===== src/rtl/id_ex_pkg.sv =====
// rtl/id_ex_pkg.sv - shared field widths and control bundle type for the ID/EX register
package id_ex_pkg;

    localparam int SOH_OP_W = 4;
    localparam int ALU_OP_W = 4;
    localparam int SIZE_W   = 2;
    localparam int ID_SR_W  = 3;

    typedef struct packed {
        logic [SOH_OP_W-1:0] soh_op;
        logic [ALU_OP_W-1:0] alu_op;
        logic                rw;
        logic                e;
        logic [SIZE_W-1:0]   size;
        logic                cc_we;
        logic                use_cc;
        logic                j_l;
        logic                call;
        logic                rf_le;
        logic [ID_SR_W-1:0]  id_sr;
        logic                b;
        logic                l;
    } ctrl_t;

    // All-zero control word is the NOP; MuxControl's flush path uses the same constant.
    localparam ctrl_t CTRL_NOP = '0;

endpackage


===== src/rtl/id_ex_stage_reg_pipe_field_reg.sv =====
// rtl/id_ex_stage_reg_pipe_field_reg.sv - one pipeline field: async clear, flush-to-zero, stall hold
module pipe_field_reg #(
    parameter int W = 1
) (
    input  logic         clk,
    input  logic         rst_n,
    input  logic         flush,
    input  logic         stall,
    input  logic [W-1:0] d,
    output logic [W-1:0] q
);

    logic [W-1:0] r_q;

    always_ff @(posedge clk or negedge rst_n) begin
        if (!rst_n) begin
            r_q <= '0;
        end else if (flush) begin
            r_q <= '0;
        end else if (!stall) begin
            r_q <= d;
        end
    end

    assign q = r_q;

endmodule


===== src/rtl/id_ex_stage_reg.sv =====
// rtl/id_ex_stage_reg.sv - ID/EX pipeline register with stall hold, flush bubble and bubble counter
module id_ex_stage_reg
    import id_ex_pkg::*;
#(
    parameter int DATA_W = 32,
    parameter int REG_AW = 4,
    parameter int CNT_W  = 16
) (
    input  logic                clk,
    input  logic                rst_n,
    input  logic                flush,
    input  logic                stall,
    input  logic                id_valid,
    input  logic [SOH_OP_W-1:0] id_soh_op,
    input  logic [ALU_OP_W-1:0] id_alu_op,
    input  logic                id_rw,
    input  logic                id_e,
    input  logic [SIZE_W-1:0]   id_size,
    input  logic                id_cc_we,
    input  logic                id_use_cc,
    input  logic                id_j_l,
    input  logic                id_call,
    input  logic                id_rf_le,
    input  logic [ID_SR_W-1:0]  id_id_sr,
    input  logic                id_b,
    input  logic                id_l,
    input  logic [DATA_W-1:0]   id_pc,
    input  logic [DATA_W-1:0]   id_opa,
    input  logic [DATA_W-1:0]   id_opb,
    input  logic [DATA_W-1:0]   id_imm,
    input  logic [REG_AW-1:0]   id_rd,
    input  logic                cnt_clr,
    output logic [SOH_OP_W-1:0] ex_soh_op,
    output logic [ALU_OP_W-1:0] ex_alu_op,
    output logic                ex_rw,
    output logic                ex_e,
    output logic [SIZE_W-1:0]   ex_size,
    output logic                ex_cc_we,
    output logic                ex_use_cc,
    output logic                ex_j_l,
    output logic                ex_call,
    output logic                ex_rf_le,
    output logic [ID_SR_W-1:0]  ex_id_sr,
    output logic                ex_b,
    output logic                ex_l,
    output logic [DATA_W-1:0]   ex_pc,
    output logic [DATA_W-1:0]   ex_opa,
    output logic [DATA_W-1:0]   ex_opb,
    output logic [DATA_W-1:0]   ex_imm,
    output logic [REG_AW-1:0]   ex_rd,
    output logic                ex_valid,
    output logic [CNT_W-1:0]    bubble_cnt
);

    ctrl_t            w_id_ctrl;
    ctrl_t            w_ex_ctrl;
    logic [CNT_W-1:0] r_bubble_cnt;

    assign w_id_ctrl = '{soh_op: id_soh_op, alu_op: id_alu_op, rw: id_rw, e: id_e,
                         size: id_size, cc_we: id_cc_we, use_cc: id_use_cc, j_l: id_j_l,
                         call: id_call, rf_le: id_rf_le, id_sr: id_id_sr, b: id_b, l: id_l};

    pipe_field_reg #(.W($bits(ctrl_t))) u_ctrl (
        .clk(clk), .rst_n(rst_n), .flush(flush), .stall(stall), .d(w_id_ctrl), .q(w_ex_ctrl));
    pipe_field_reg #(.W(1)) u_valid (
        .clk(clk), .rst_n(rst_n), .flush(flush), .stall(stall), .d(id_valid), .q(ex_valid));
    pipe_field_reg #(.W(DATA_W)) u_pc (
        .clk(clk), .rst_n(rst_n), .flush(flush), .stall(stall), .d(id_pc), .q(ex_pc));
    pipe_field_reg #(.W(DATA_W)) u_opa (
        .clk(clk), .rst_n(rst_n), .flush(flush), .stall(stall), .d(id_opa), .q(ex_opa));
    pipe_field_reg #(.W(DATA_W)) u_opb (
        .clk(clk), .rst_n(rst_n), .flush(flush), .stall(stall), .d(id_opb), .q(ex_opb));
    pipe_field_reg #(.W(DATA_W)) u_imm (
        .clk(clk), .rst_n(rst_n), .flush(flush), .stall(stall), .d(id_imm), .q(ex_imm));
    pipe_field_reg #(.W(REG_AW)) u_rd (
        .clk(clk), .rst_n(rst_n), .flush(flush), .stall(stall), .d(id_rd), .q(ex_rd));

    assign ex_soh_op = w_ex_ctrl.soh_op;
    assign ex_alu_op = w_ex_ctrl.alu_op;
    assign ex_rw     = w_ex_ctrl.rw;
    assign ex_e      = w_ex_ctrl.e;
    assign ex_size   = w_ex_ctrl.size;
    assign ex_cc_we  = w_ex_ctrl.cc_we;
    assign ex_use_cc = w_ex_ctrl.use_cc;
    assign ex_j_l    = w_ex_ctrl.j_l;
    assign ex_call   = w_ex_ctrl.call;
    assign ex_rf_le  = w_ex_ctrl.rf_le;
    assign ex_id_sr  = w_ex_ctrl.id_sr;
    assign ex_b      = w_ex_ctrl.b;
    assign ex_l      = w_ex_ctrl.l;

    // Counts flush bubbles regardless of stall; clear wins over a same-edge flush.
    always_ff @(posedge clk or negedge rst_n) begin
        if (!rst_n) begin
            r_bubble_cnt <= '0;
        end else if (cnt_clr) begin
            r_bubble_cnt <= '0;
        end else if (flush && (r_bubble_cnt != {CNT_W{1'b1}})) begin
            r_bubble_cnt <= r_bubble_cnt + 1'b1;
        end
    end

    assign bubble_cnt = r_bubble_cnt;

endmodule

===== config.mk =====
export PLATFORM = ihp-sg13g2
export DESIGN_NAME = id_ex_stage_reg
export DESIGN_NICKNAME = d
export VERILOG_FILES = /design/src/rtl/id_ex_pkg.sv /design/src/rtl/id_ex_stage_reg_pipe_field_reg.sv /design/src/rtl/id_ex_stage_reg.sv
export SDC_FILE = /design/constraint.sdc
export NUM_CORES = 1
export LEC_CHECK = 0
export BUFFER_PORTS_ARGS = -buffer_cell sg13g2_buf_2
export CELL_PAD_IN_SITES_DETAIL_PLACEMENT = 0
export CELL_PAD_IN_SITES_GLOBAL_PLACEMENT = 2
export CORE_AREA = 20 20 221 224
export CTS_BUF_LIST = sg13g2_buf_4 sg13g2_buf_8
export DETAILED_ROUTE_END_ITERATION = 8
export DIE_AREA = 0 0 241 244
export HOLD_SLACK_MARGIN = 0.03
export PLACE_DENSITY = 0.95
export SLEW_MARGIN = 30
export SYNTH_ARGS = -nofsm -noshare
export SYNTH_HDL_FRONTEND = slang
export SYNTH_SLANG_ARGS = --single-unit
export TNS_END_PERCENT = 30

===== constraint.sdc =====
create_clock -name clk -period 1.8 [get_ports clk]
set_clock_uncertainty 0.1 [all_clocks]
set_input_delay 0.09 -clock clk [delete_from_list [all_inputs] [get_ports clk]]
set_output_delay 0.09 -clock clk [all_outputs]
set_load 0.01 [all_outputs]

==> run_results.csv, run 1 <==
group,metric,value,unit
run_status,status,"finished, violations left",
clock_tree,ctsResizeCount,0,
sta,layout_min_cycle_time,1.47,ns
clock_tree,clockBufferDepth,3,
final_layout,antenna_cells,0,
place,gp_congestion,0.587,
grt,grt_pass1_vias,8084,
synth,synth_compound_area_share,11.3,%
grt,antenna_found_initial,0,
worst_setup_path,critical_path_class,"reg -> reg",
grt,grt_pass1_wl,59.0,mm
synth,synthXorXnorAreaFrac,0,%
floorplan,io_pins,331,
worst_setup_path,crit_required,1.88,ns
synth,synth_cell_types,25,
synth,yosysWarnings,1,
sta,setup_tns,0,ns
sta,setup_viol,0,
grt,grtUsageTotal,8.74,%
final_layout,nNetsFinal,1543,
sta,hold_viol,0,
worst_setup_path,worstSetupEndpointType,"register",
sta,grt_setup_unrepaired,"false",
worst_hold_path,whs_path_depth,4,
worst_setup_path,r2r_slack,0.33,ns
synth,synth_ff_type,"dfrbpq_1",
routing,via_per_inst,5.45,
worst_setup_path,cp-start-kind,"register",
final_layout,fillers,2221,
synth,ys_seq_area_share,61.9,%
grt,overflow,0,
power_and_ir_drop,power_density,454,nW/um^2
floorplan,dieArea,58800,um^2
floorplan,taps,0,
sta,relSlewSlack,88.6,%
worst_hold_path,whs_endpoint,"u_opa.q[3]$_DFFE_PN0P_",
final_layout,drive_gt1_share,28.0,%
synth,synthMuxAreaShare,0.670,%
synth,syn_area,13500,um^2
clock_tree,cts_max_level,5,
final_layout,syn_to_final_growth,54.6,%
routing,antenna_left,0,
sta,fmax,682,MHz
power_and_ir_drop,intPower,7.88,mW
synth,syn_inst,770,
clock_tree,root_buffer,"buf_8",
power_and_ir_drop,switching_share,17.1,%
worst_setup_path,crit_path_max_fanout,8,
grt,grt_max_degree,17,
clock_tree,clk_pin_slew_worst_paths,0.03,ns
sta,worstMarginPinSlew,0.285,ns
job,max_cap_violations,0,
clock_tree,clk-insertion-delay-late,0.30,ns
clock_tree,cts_tree,"built",
power_and_ir_drop,power.clock.fraction,33.4,%
synth,syn_area_per_cell,17.6,um^2
clock_tree,cts_setup_buffers,0,
synth,yosysTopAreaCellShare,61.9,%
power_and_ir_drop,irDropWorstVdd,23.7,mV
synth,yosysTopAreaCell,"dfrbpq_1",
floorplan,fp-row-count,53,
routing,drt-pass1-iter-count,4,
routing,num_vias,7590,
routing,drc,0,
sta,finalCritPeriodShare,81.4,%
run_status,violations,"fanout limit",
worst_setup_path,r2r-end,"bubble_cnt[0]$_DFFE_PN0P_",
power_and_ir_drop,comb_power_share,9.6,%
clock_tree,cts-buffers-inserted,49,
power_and_ir_drop,seqPwrFrac,56.9,%
worst_setup_path,crit_arrival,1.54,ns
floorplan,start_util,33.7,%
routing,drtIter0Drc,323,
power_and_ir_drop,power.leakage,1380,nW
synth,synthTopCellsByArea,"dfrbpq_1 (62%), a21oi_1 (11%), nand2b_1 (10%)",
sta,drv_slew,0,
routing,wl_per_cell,28.4,um
synth,synth_comb_area_leader,"simple AND/OR/NAND/NOR gates",
worst_setup_path,ff2ff_path_depth,5,
worst_hold_path,hp-start,"stall",
floorplan,fp.dieW,241,um
synth,ys_seq_elements,171,
sta,drv_fanout,1,
power_and_ir_drop,p_switching,1.63,mW
floorplan,core,40200,um^2
place,place_hpwl,29.2,mm
clock_tree,cts.sinks,171,
routing,wirelength,39.6,mm
power_and_ir_drop,power,9.51,mW
synth,syn_nets,930,
worst_setup_path,reg2reg_from,"bubble_cnt[0]$_DFFE_PN0P_",
floorplan,die_y,244,um
place,portBuffers,330,
synth,yosys.area_share.simple,22.7,%
worst_hold_path,hold_path.class,"in -> reg",
==> power by group through the flow <==
stage	combinational, mW	sequential [mW]	clock, mW
after floorplan	0.233	5.48	0
after global placement	0.686	5.45	0
after detailed placement	0.692	5.45	0
after CTS	0.914	5.41	3.24
after global routing	0.995	5.42	3.41
final	0.916	5.41	3.18
==> worst max-delay path by stage <==
stage                                   start                         end  slack, ns  depth (start not counted)
floorplan           bubble_cnt[0]$_DFFE_PN0P_  bubble_cnt[13]$_DFFE_PN0P_       0.50                          5
global route        bubble_cnt[0]$_DFFE_PN0P_   bubble_cnt[3]$_DFFE_PN0P_       0.19                          5
CTS                 bubble_cnt[0]$_DFFE_PN0P_   bubble_cnt[3]$_DFFE_PN0P_       0.36                          5
detailed placement  bubble_cnt[0]$_DFFE_PN0P_   bubble_cnt[3]$_DFFE_PN0P_       0.37                          5
global placement    bubble_cnt[0]$_DFFE_PN0P_   bubble_cnt[0]$_DFFE_PN0P_       0.41                          5
finish              bubble_cnt[0]$_DFFE_PN0P_   bubble_cnt[0]$_DFFE_PN0P_       0.33                          5
==> flip-flops by register name, indices dropped and copies added, names as in the netlist <==
signal	cells
u_valid.q	1
bubble_cnt	16
u_opb.q	32
u_rd.q	4
u_pc.q	32
u_opa.q	32
u_imm.q	32
u_ctrl.q	22
==> layout by cell type, fill, tap and decap left out, types with 6 or more instances in the layout <==
| cell type | Yosys | layout |
|---|---|---|
| nor2_1 | 11 | 11 |
| a21oi_1 | 161 | 161 |
| nand2_1 | 157 | 157 |
| dfrbpq_1 | 171 | 171 |
| inv_1 | 4 | 15 |
| buf_1 | 56 | 120 |
| nand4_1 | 7 | 7 |
| nand3_1 | 6 | 6 |
| nand2b_1 | 155 | 155 |
| buf_8 | 1 | 50 |
| dlygate4sd3_1 | 0 | 163 |
| buf_2 | 2 | 336 |
==> cells by family after synthesis <==
kind of cell | count (synthesis)
AND/OR/NAND/NOR | 363
AO/OA/AOI/OAI | 168
multiplexers | 5
flip-flops | 171
buffers and inverters | 63
==> layer usage <==
layer	track usage, %	vias to the layer above	routed length, um
Metal5	0	-	0
Metal4	0.361	0	1180
Metal3	13.5	123	17100
Metal2	22.2	3557	21300
Metal1	-	3910	-
==> worst max-delay path: stages (launching register included) <==
cell	delay, ns
dfrbpq_1	0.26
nand4_1	0.26
nor4_1	0.31
buf_1	0.23
or3_2	0.13
a21oi_1	0.05
==> stage by stage <==
step / utilization, % / cells / worst slack (ns) / hold slack [ns] / cell area, um^2
after global placement: 42.4 / 1169 / 0.407 / 0.170 / 17000
final: 52.1 / 1392 / 0.334 / 0.0810 / 20900
after global routing: 52.1 / 1392 / 0.191 / 0.0760 / 20900
after detailed placement: 42.4 / 1169 / 0.370 / 0.175 / 17000
after floorplan: - / 770 / 0.504 / 0.0870 / 13500
after CTS: 52.1 / 1392 / 0.358 / 0.0501 / 20900
==> area by class of cell <==
| class | instances | area [um^2] | share of cell area [%] |
|---|---|---|---|
| Clock inverter | 11 | 59.9 | 0.286 |
| Sequential cell | 171 | 8380 | 40.0 |
| Inverter | 4 | 21.8 | 0.104 |
| Timing Repair Buffer | 621 | 6620 | 31.6 |
| Clock buffer | 49 | 1160 | 5.52 |
| Multi-Input combinational cell | 536 | 4690 | 22.4 |
==> cells in the mapped netlist, types with 2 or more instances <==
cell        n
and2_1      2
dfrbpq_1  171
buf_1      56
nand4_1     7
o21ai_1     5
nor2b_1     5
or3_1       3
nor3_1      5
nand3_1     6
nor4_1      2
nand2_1   157
nand2b_1  155
and4_1      4
a21oi_1   161
nor2_1     11
inv_1       4
mux2_1      5
buf_2       2
and3_1      3
==> repair_timing <==
action / 4_1_cts / 5_1_grt
hold endpoints to repair: 162 / 0
hold buffers: 163 / 0
setup endpoints to repair: 0 / 0
Power figures use the tool's default switching activity.
==> run 2: changes to the inputs <==
--- a/config.mk
+++ b/config.mk
@@ -8,12 +8,12 @@
 export BUFFER_PORTS_ARGS = -buffer_cell sg13g2_buf_2
 export CELL_PAD_IN_SITES_DETAIL_PLACEMENT = 0
 export CELL_PAD_IN_SITES_GLOBAL_PLACEMENT = 2
-export CORE_AREA = 20 20 221 224
+export CORE_AREA = 20 20 227 230
 export CTS_BUF_LIST = sg13g2_buf_4 sg13g2_buf_8
 export DETAILED_ROUTE_END_ITERATION = 8
-export DIE_AREA = 0 0 241 244
+export DIE_AREA = 0 0 247 250
 export HOLD_SLACK_MARGIN = 0.03
-export PLACE_DENSITY = 0.95
+export PLACE_DENSITY = 0.94
 export SLEW_MARGIN = 30
 export SYNTH_ARGS = -nofsm -noshare
 export SYNTH_HDL_FRONTEND = slang
==> constraint.sdc (replaced) <==
create_clock -name clk -period 1.4 [get_ports clk]
set_clock_uncertainty 0.1 [all_clocks]
set_input_delay 0.07 -clock clk [delete_from_list [all_inputs] [get_ports clk]]
set_output_delay 0.07 -clock clk [all_outputs]
set_load 0.01 [all_outputs]
==> run 2 against run 1 <==
  * The run still ends with fanout limit unresolved
  * Power is 28% higher
  * Critical path depth decreased by 1
  * Sequential power increased by 29%
  * First-iteration DRC count up 48%
  * Cell count decreased by 0.29%
  * Clock power increased by 27%
  * Sequential share of layout area decreased by 0.068 points
  * Routed wire length rose by 0.98%
  * Maximum frequency up 9.8%
  * Critical endpoint is now bubble_cnt[13]$_DFFE_PN0P_
  * Largest cell class unchanged
==> run_results.csv, run 2 (synthesized netlist as in run 1, its figures left out) <==
group,metric,value,unit
routing,drt-pass1-iter-count,4,
grt,grt_pass1_vias,7964,
final_layout,fin_cells,1388,
sta,layout_min_cycle_time,1.33,ns
final_layout,fin_util,49.8,%
floorplan,core,42100,um^2
grt,grtUsageTotal,8.33,%
power_and_ir_drop,irDropWorstVdd,11.6,mV
sta,setup_tns,0,ns
routing,num_vias,7672,
place,gp_congestion,0.588,
routing,wirelength,39.9,mm
final_layout,layout_common_cells,"buf_2 (337), dfrbpq_1 (170), dlygate4sd3_1 (162)",
final_layout,nNetsFinal,1539,
clock_tree,cts_max_level,5,
floorplan,fp.dieW,247,um
place,portBuffers,330,
clock_tree,cts-buffers-inserted,49,
sta,drv_fanout,1,
clock_tree,root_buffer,"buf_8",
worst_setup_path,critical_path_class,"reg -> reg",
floorplan,taps,0,
grt,grt_max_degree,17,
sta,worstMarginPinSlew,0.290,ns
routing,metal3_length,17.3,mm
floorplan,dieArea,61800,um^2
place,dp.cells,1166,
worst_setup_path,worstSetupEndpointType,"register",
sta,hold_viol,0,
routing,wl_metal4,1.05,mm
final_layout,syn_to_final_growth,54.9,%
sta,drv_slew,0,
routing,wl_metal2,21.6,mm
clock_tree,cts_setup_buffers,0,
worst_hold_path,hold_path.class,"in -> reg",
job,max_cap_violations,0,
sta,finalCritPeriodShare,95.3,%
place,place_hpwl,29.1,mm
routing,wl_per_cell,28.8,um
worst_setup_path,crit_required,1.49,ns
final_layout,multi_input_area,4700,um^2
floorplan,die_y,250,um
worst_setup_path,crit_slowest_cell,"nor4_2",
clock_tree,clk_pin_slew_worst_paths,0.03,ns
worst_setup_path,cpPeakStageDelay,0.28,ns
power_and_ir_drop,power_density,582,nW/um^2
run_status,violations,"fanout limit",
grt,overflow,0,
floorplan,start_util,32.1,%
power_and_ir_drop,power,12.2,mW
worst_setup_path,cp_num_buf_inv,0,
floorplan,fp-row-count,54,
routing,drc,0,
final_layout,antenna_cells,0,
place,dp_slack,0.0128,ns
run_status,status,"finished, violations left",
final_layout,final_common_cell,"buf_2",
clock_tree,clk-insertion-delay-late,0.30,ns
clock_tree,cts.sinks,171,
clock_tree,cts_tree,"built",
final_layout,drive_gt1_share,28.7,%
power_and_ir_drop,power.leakage,1490,nW
worst_setup_path,cp-start-kind,"register",
sta,fmax,749,MHz
routing,via_per_inst,5.53,
routing,drtIter0Drc,478,
grt,grt_pass1_wl,59.1,mm
sta,relSlewSlack,88.4,%
routing,antenna_left,0,
worst_setup_path,crit_arrival,1.42,ns
final_layout,fillers,2392,
clock_tree,clockBufferDepth,3,
final_layout,seqCellArea,8380,um^2
sta,fin_ws,0.0652,ns
worst_setup_path,path_delay_family,"simple AND/OR/NAND/NOR gates",
worst_setup_path,r2r_slack,0.07,ns
sta,setup_viol,0,
sta,grt_setup_unrepaired,"true",
grt,antenna_found_initial,0,
worst_setup_path,crit_chain,"nand4_1, nor4_2, and3_1, mux2_1",
worst_setup_path,crit_path_max_fanout,7,
floorplan,io_pins,331,
run 2: cell types whose count changed in the layout (fill, tap and decap cells not counted), sizes merged:
cell / change
buf: -3
dlygate4sd3: -1
run 2: power breakdown:
part / internal [mW] / switching (mW) / total, mW
registers: 6.88 / 0.0793 / 6.96
logic: 0.670 / 0.520 / 1.19
clock network: 2.58 / 1.47 / 4.05
total: 10.1 / 2.06 / 12.2
run 2: final timing paths:
check                                     startpoint  cells after the start                         end
setup / recovery           bubble_cnt[7]$_DFFE_PN0P_                      4  bubble_cnt[13]$_DFFE_PN0P_
hold / removal                                 stall                      5      u_pc.q[14]$_DFFE_PN0P_
setup reg to reg           bubble_cnt[7]$_DFFE_PN0P_                      4  bubble_cnt[13]$_DFFE_PN0P_
hold reg to reg              u_imm.q[12]$_DFFE_PN0P_                      2     u_imm.q[12]$_DFFE_PN0P_
max in group asynchronous                      rst_n                      4     u_imm.q[18]$_DFFE_PN0P_
min in group asynchronous                      rst_n                      2     u_imm.q[10]$_DFFE_PN0P_
run 2: area by class of cell:
cell class	instances	share of cell area (%)
Multi-Input combinational cell	536	22.4
Timing Repair Buffer	617	31.7
Sequential cell	171	40.0
Clock inverter	11	0.286
Clock buffer	49	5.51
Inverter	4	0.104
run 2: repair_timing:
item,CTS,global route
resized for setup,0,2
hold endpoints to repair,170,0
hold buffers,162,0
setup endpoints to repair,0,6
run 2: worst register-to-register path, stage by stage, from the launching register on:
cell	delay, ns
dfrbpq_1	0.24
nand4_1	0.23
nor4_2	0.28
and3_1	0.21
mux2_1	0.16
run 2: through the flow:
step / hold WS (ns) / cell area [um^2]
after floorplan: 0.0670 / 13500
after global placement: 0.151 / 17100
after detailed placement: 0.153 / 17100
after CTS: 0.0750 / 21000
after global routing: 0.0779 / 21000
final: 0.0684 / 21000
run 2: per-layer routing:
metal	part of all wire [%]	track usage [%]	up-vias
Metal1	-	-	3907
Metal2	54	21.2	3632
Metal4	2.6	0.292	0
Metal5	0	0	-
Metal3	43	12.8	133
==> run 3: changes to the inputs <==
--- a/config.mk
+++ b/config.mk
@@ -8,12 +8,12 @@
 export BUFFER_PORTS_ARGS = -buffer_cell sg13g2_buf_2
 export CELL_PAD_IN_SITES_DETAIL_PLACEMENT = 0
 export CELL_PAD_IN_SITES_GLOBAL_PLACEMENT = 2
-export CORE_AREA = 20 20 227 230
+export CORE_AREA = 17 17 224 227
 export CTS_BUF_LIST = sg13g2_buf_4 sg13g2_buf_8
 export DETAILED_ROUTE_END_ITERATION = 8
-export DIE_AREA = 0 0 247 250
+export DIE_AREA = 0 0 241 244
 export HOLD_SLACK_MARGIN = 0.03
-export PLACE_DENSITY = 0.94
+export PLACE_DENSITY = 0.85
 export SLEW_MARGIN = 30
 export SYNTH_ARGS = -nofsm -noshare
 export SYNTH_HDL_FRONTEND = slang
==> run 3 against run 2 <==
  * Via count fell by 2.2%
  * Core utilization fell by 0.90 points
  * Critical path depth rose by 1
  * Worst setup slack barely moved
  * The run still ends with fanout limit unresolved
==> run_results.csv, run 3 (synthesized netlist as in run 1, its figures left out) <==
group,metric,value,unit
routing,wl_per_cell,27.2,um
routing,wl_metal4,650,um
floorplan,fp-row-count,55,
run_status,status,"finished, violations left",
sta,worstMarginPinSlew,0.301,ns
worst_setup_path,worstSetupEndpointType,"register",
worst_setup_path,crit_required,1.48,ns
clock_tree,clk_pin_slew_worst_paths,0.03,ns
routing,wirelength,37.8,mm
final_layout,drive_gt1_share,29.0,%
grt,grt_pass1_wl,57.2,mm
routing,num_vias,7501,
final_layout,finish.instance_area,21000,um^2
sta,fmax,749,MHz
final_layout,antenna_cells,0,
floorplan,fp.dieW,241,um
final_layout,nNetsFinal,1541,
sta,drv_fanout,1,
clock_tree,cts_tree,"built",
worst_setup_path,crit_path_max_fanout,8,
clock_tree,cts-buffers-inserted,49,
sta,setup_viol,0,
clock_tree,clockBufferDepth,3,
place,portBuffers,330,
final_layout,fin_util,48.9,%
floorplan,io_pins,331,
routing,drc,0,
routing,via_per_inst,5.40,
worst_setup_path,critical_path_class,"reg -> reg",
grt,overflow,0,
clock_tree,cts.sinks,171,
final_layout,syn_to_final_growth,54.9,%
sta,whs,0.0474,ns
sta,finalCritPeriodShare,95.3,%
sta,layout_min_cycle_time,1.33,ns
clock_tree,cts_max_level,5,
routing,wl_metal2,20.1,mm
floorplan,start_util,31.6,%
clock_tree,root_buffer,"buf_8",
clock_tree,clk-insertion-delay-late,0.31,ns
final_layout,fillers,2472,
routing,antenna_left,0,
final_layout,layout_common_cells,"buf_2 (343), dfrbpq_1 (171), a21oi_1 (161)",
floorplan,die_y,244,um
run_status,violations,"fanout limit",
floorplan,dieArea,58800,um^2
grt,grtUsageTotal,8.43,%
grt,antenna_found_initial,0,
power_and_ir_drop,power.leakage,1540,nW
power_and_ir_drop,irDropWorstVdd,43.1,mV
place,place_hpwl,28.6,mm
job,max_cap_violations,0,
power_and_ir_drop,power_density,582,nW/um^2
sta,drv_slew,0,
routing,metal3_length,17.1,mm
floorplan,taps,0,
routing,drtIter0Drc,339,
place,gp_congestion,0.580,
worst_setup_path,cp-start-kind,"register",
place,place_area,17200,um^2
final_layout,final_common_cell,"buf_2",
grt,grt_pass1_vias,8050,
worst_setup_path,crit_arrival,1.42,ns
sta,hold_viol,0,
worst_hold_path,hold_path.class,"in -> reg",
clock_tree,cts_setup_buffers,0,
sta,grt_setup_unrepaired,"true",
sta,relSlewSlack,88.0,%
grt,grt_max_degree,17,
floorplan,core,42900,um^2
sta,setup_tns,0,ns
routing,drt-pass1-iter-count,4,
[run 3: changes by cell type in the layout (fill, tap and decap cells not counted), sizes merged]
cell	delta
dlygate4sd3	-3
buf	+5
[run 3: layer usage]
layer   part of all wire, %  track usage, %
Metal5                    0               0
Metal4                  1.7           0.113
Metal3                   45            13.7
Metal2                   53            20.7
[run 3: through the flow]
step | cells | power, mW | worst slack, ns
finish | 1390 | 12.2 | 0.0653
floorplan | 770 | 7.35 | 0.104
global route | 1390 | 12.6 | -0.0394
detailed placement | 1171 | 7.92 | 0.0658
CTS | 1390 | 12.3 | 0.0570
global placement | 1171 | 7.91 | 0.117
[run 3: critical path, cell delays in order (launching register included)]
cell and delay [ns]:
dfrbpq_1 0.24, nand4_1 0.19, nor4_1 0.31, buf_2 0.20, or3_1 0.11, a21oi_1 0.07
[run 3: where the power goes]
part	total, mW	internal [mW]	switching [mW]
registers	6.96	6.88	0.0798
clock network	4.05	2.58	1.47
logic	1.18	0.670	0.509
[run 3: final timing paths]
path	from	to	slack, ns	cells past startpoint
max	bubble_cnt[7]$_DFFE_PN0P_	bubble_cnt[1]$_DFFE_PN0P_	0.07	5
min	stall	u_imm.q[11]$_DFFE_PN0P_	0.05	4
max reg2reg	bubble_cnt[7]$_DFFE_PN0P_	bubble_cnt[1]$_DFFE_PN0P_	0.07	5
min reg2reg	u_ctrl.q[7]$_DFFE_PN0P_	u_ctrl.q[7]$_DFFE_PN0P_	0.20	2
max in group asynchronous	rst_n	u_opa.q[19]$_DFFE_PN0P_	0.36	4
min in group asynchronous	rst_n	u_imm.q[8]$_DFFE_PN0P_	0.40	3
[run 3: timing repair]
action	in CTS	in global routing
resized for setup	0	0
endpoints found under the hold margin	170	0
endpoints found under the setup margin	0	5
hold buffers	159	0
[run 3: cell type report]
type                            instances  area, um^2  area share, %
Multi-Input combinational cell        536        4690           22.4
Sequential cell                       171        8380           40.0
Timing Repair Buffer                  619        6660           31.8
Clock inverter                         11        59.9          0.286
Clock buffer                           49        1160           5.51
Inverter                                4        21.8          0.104
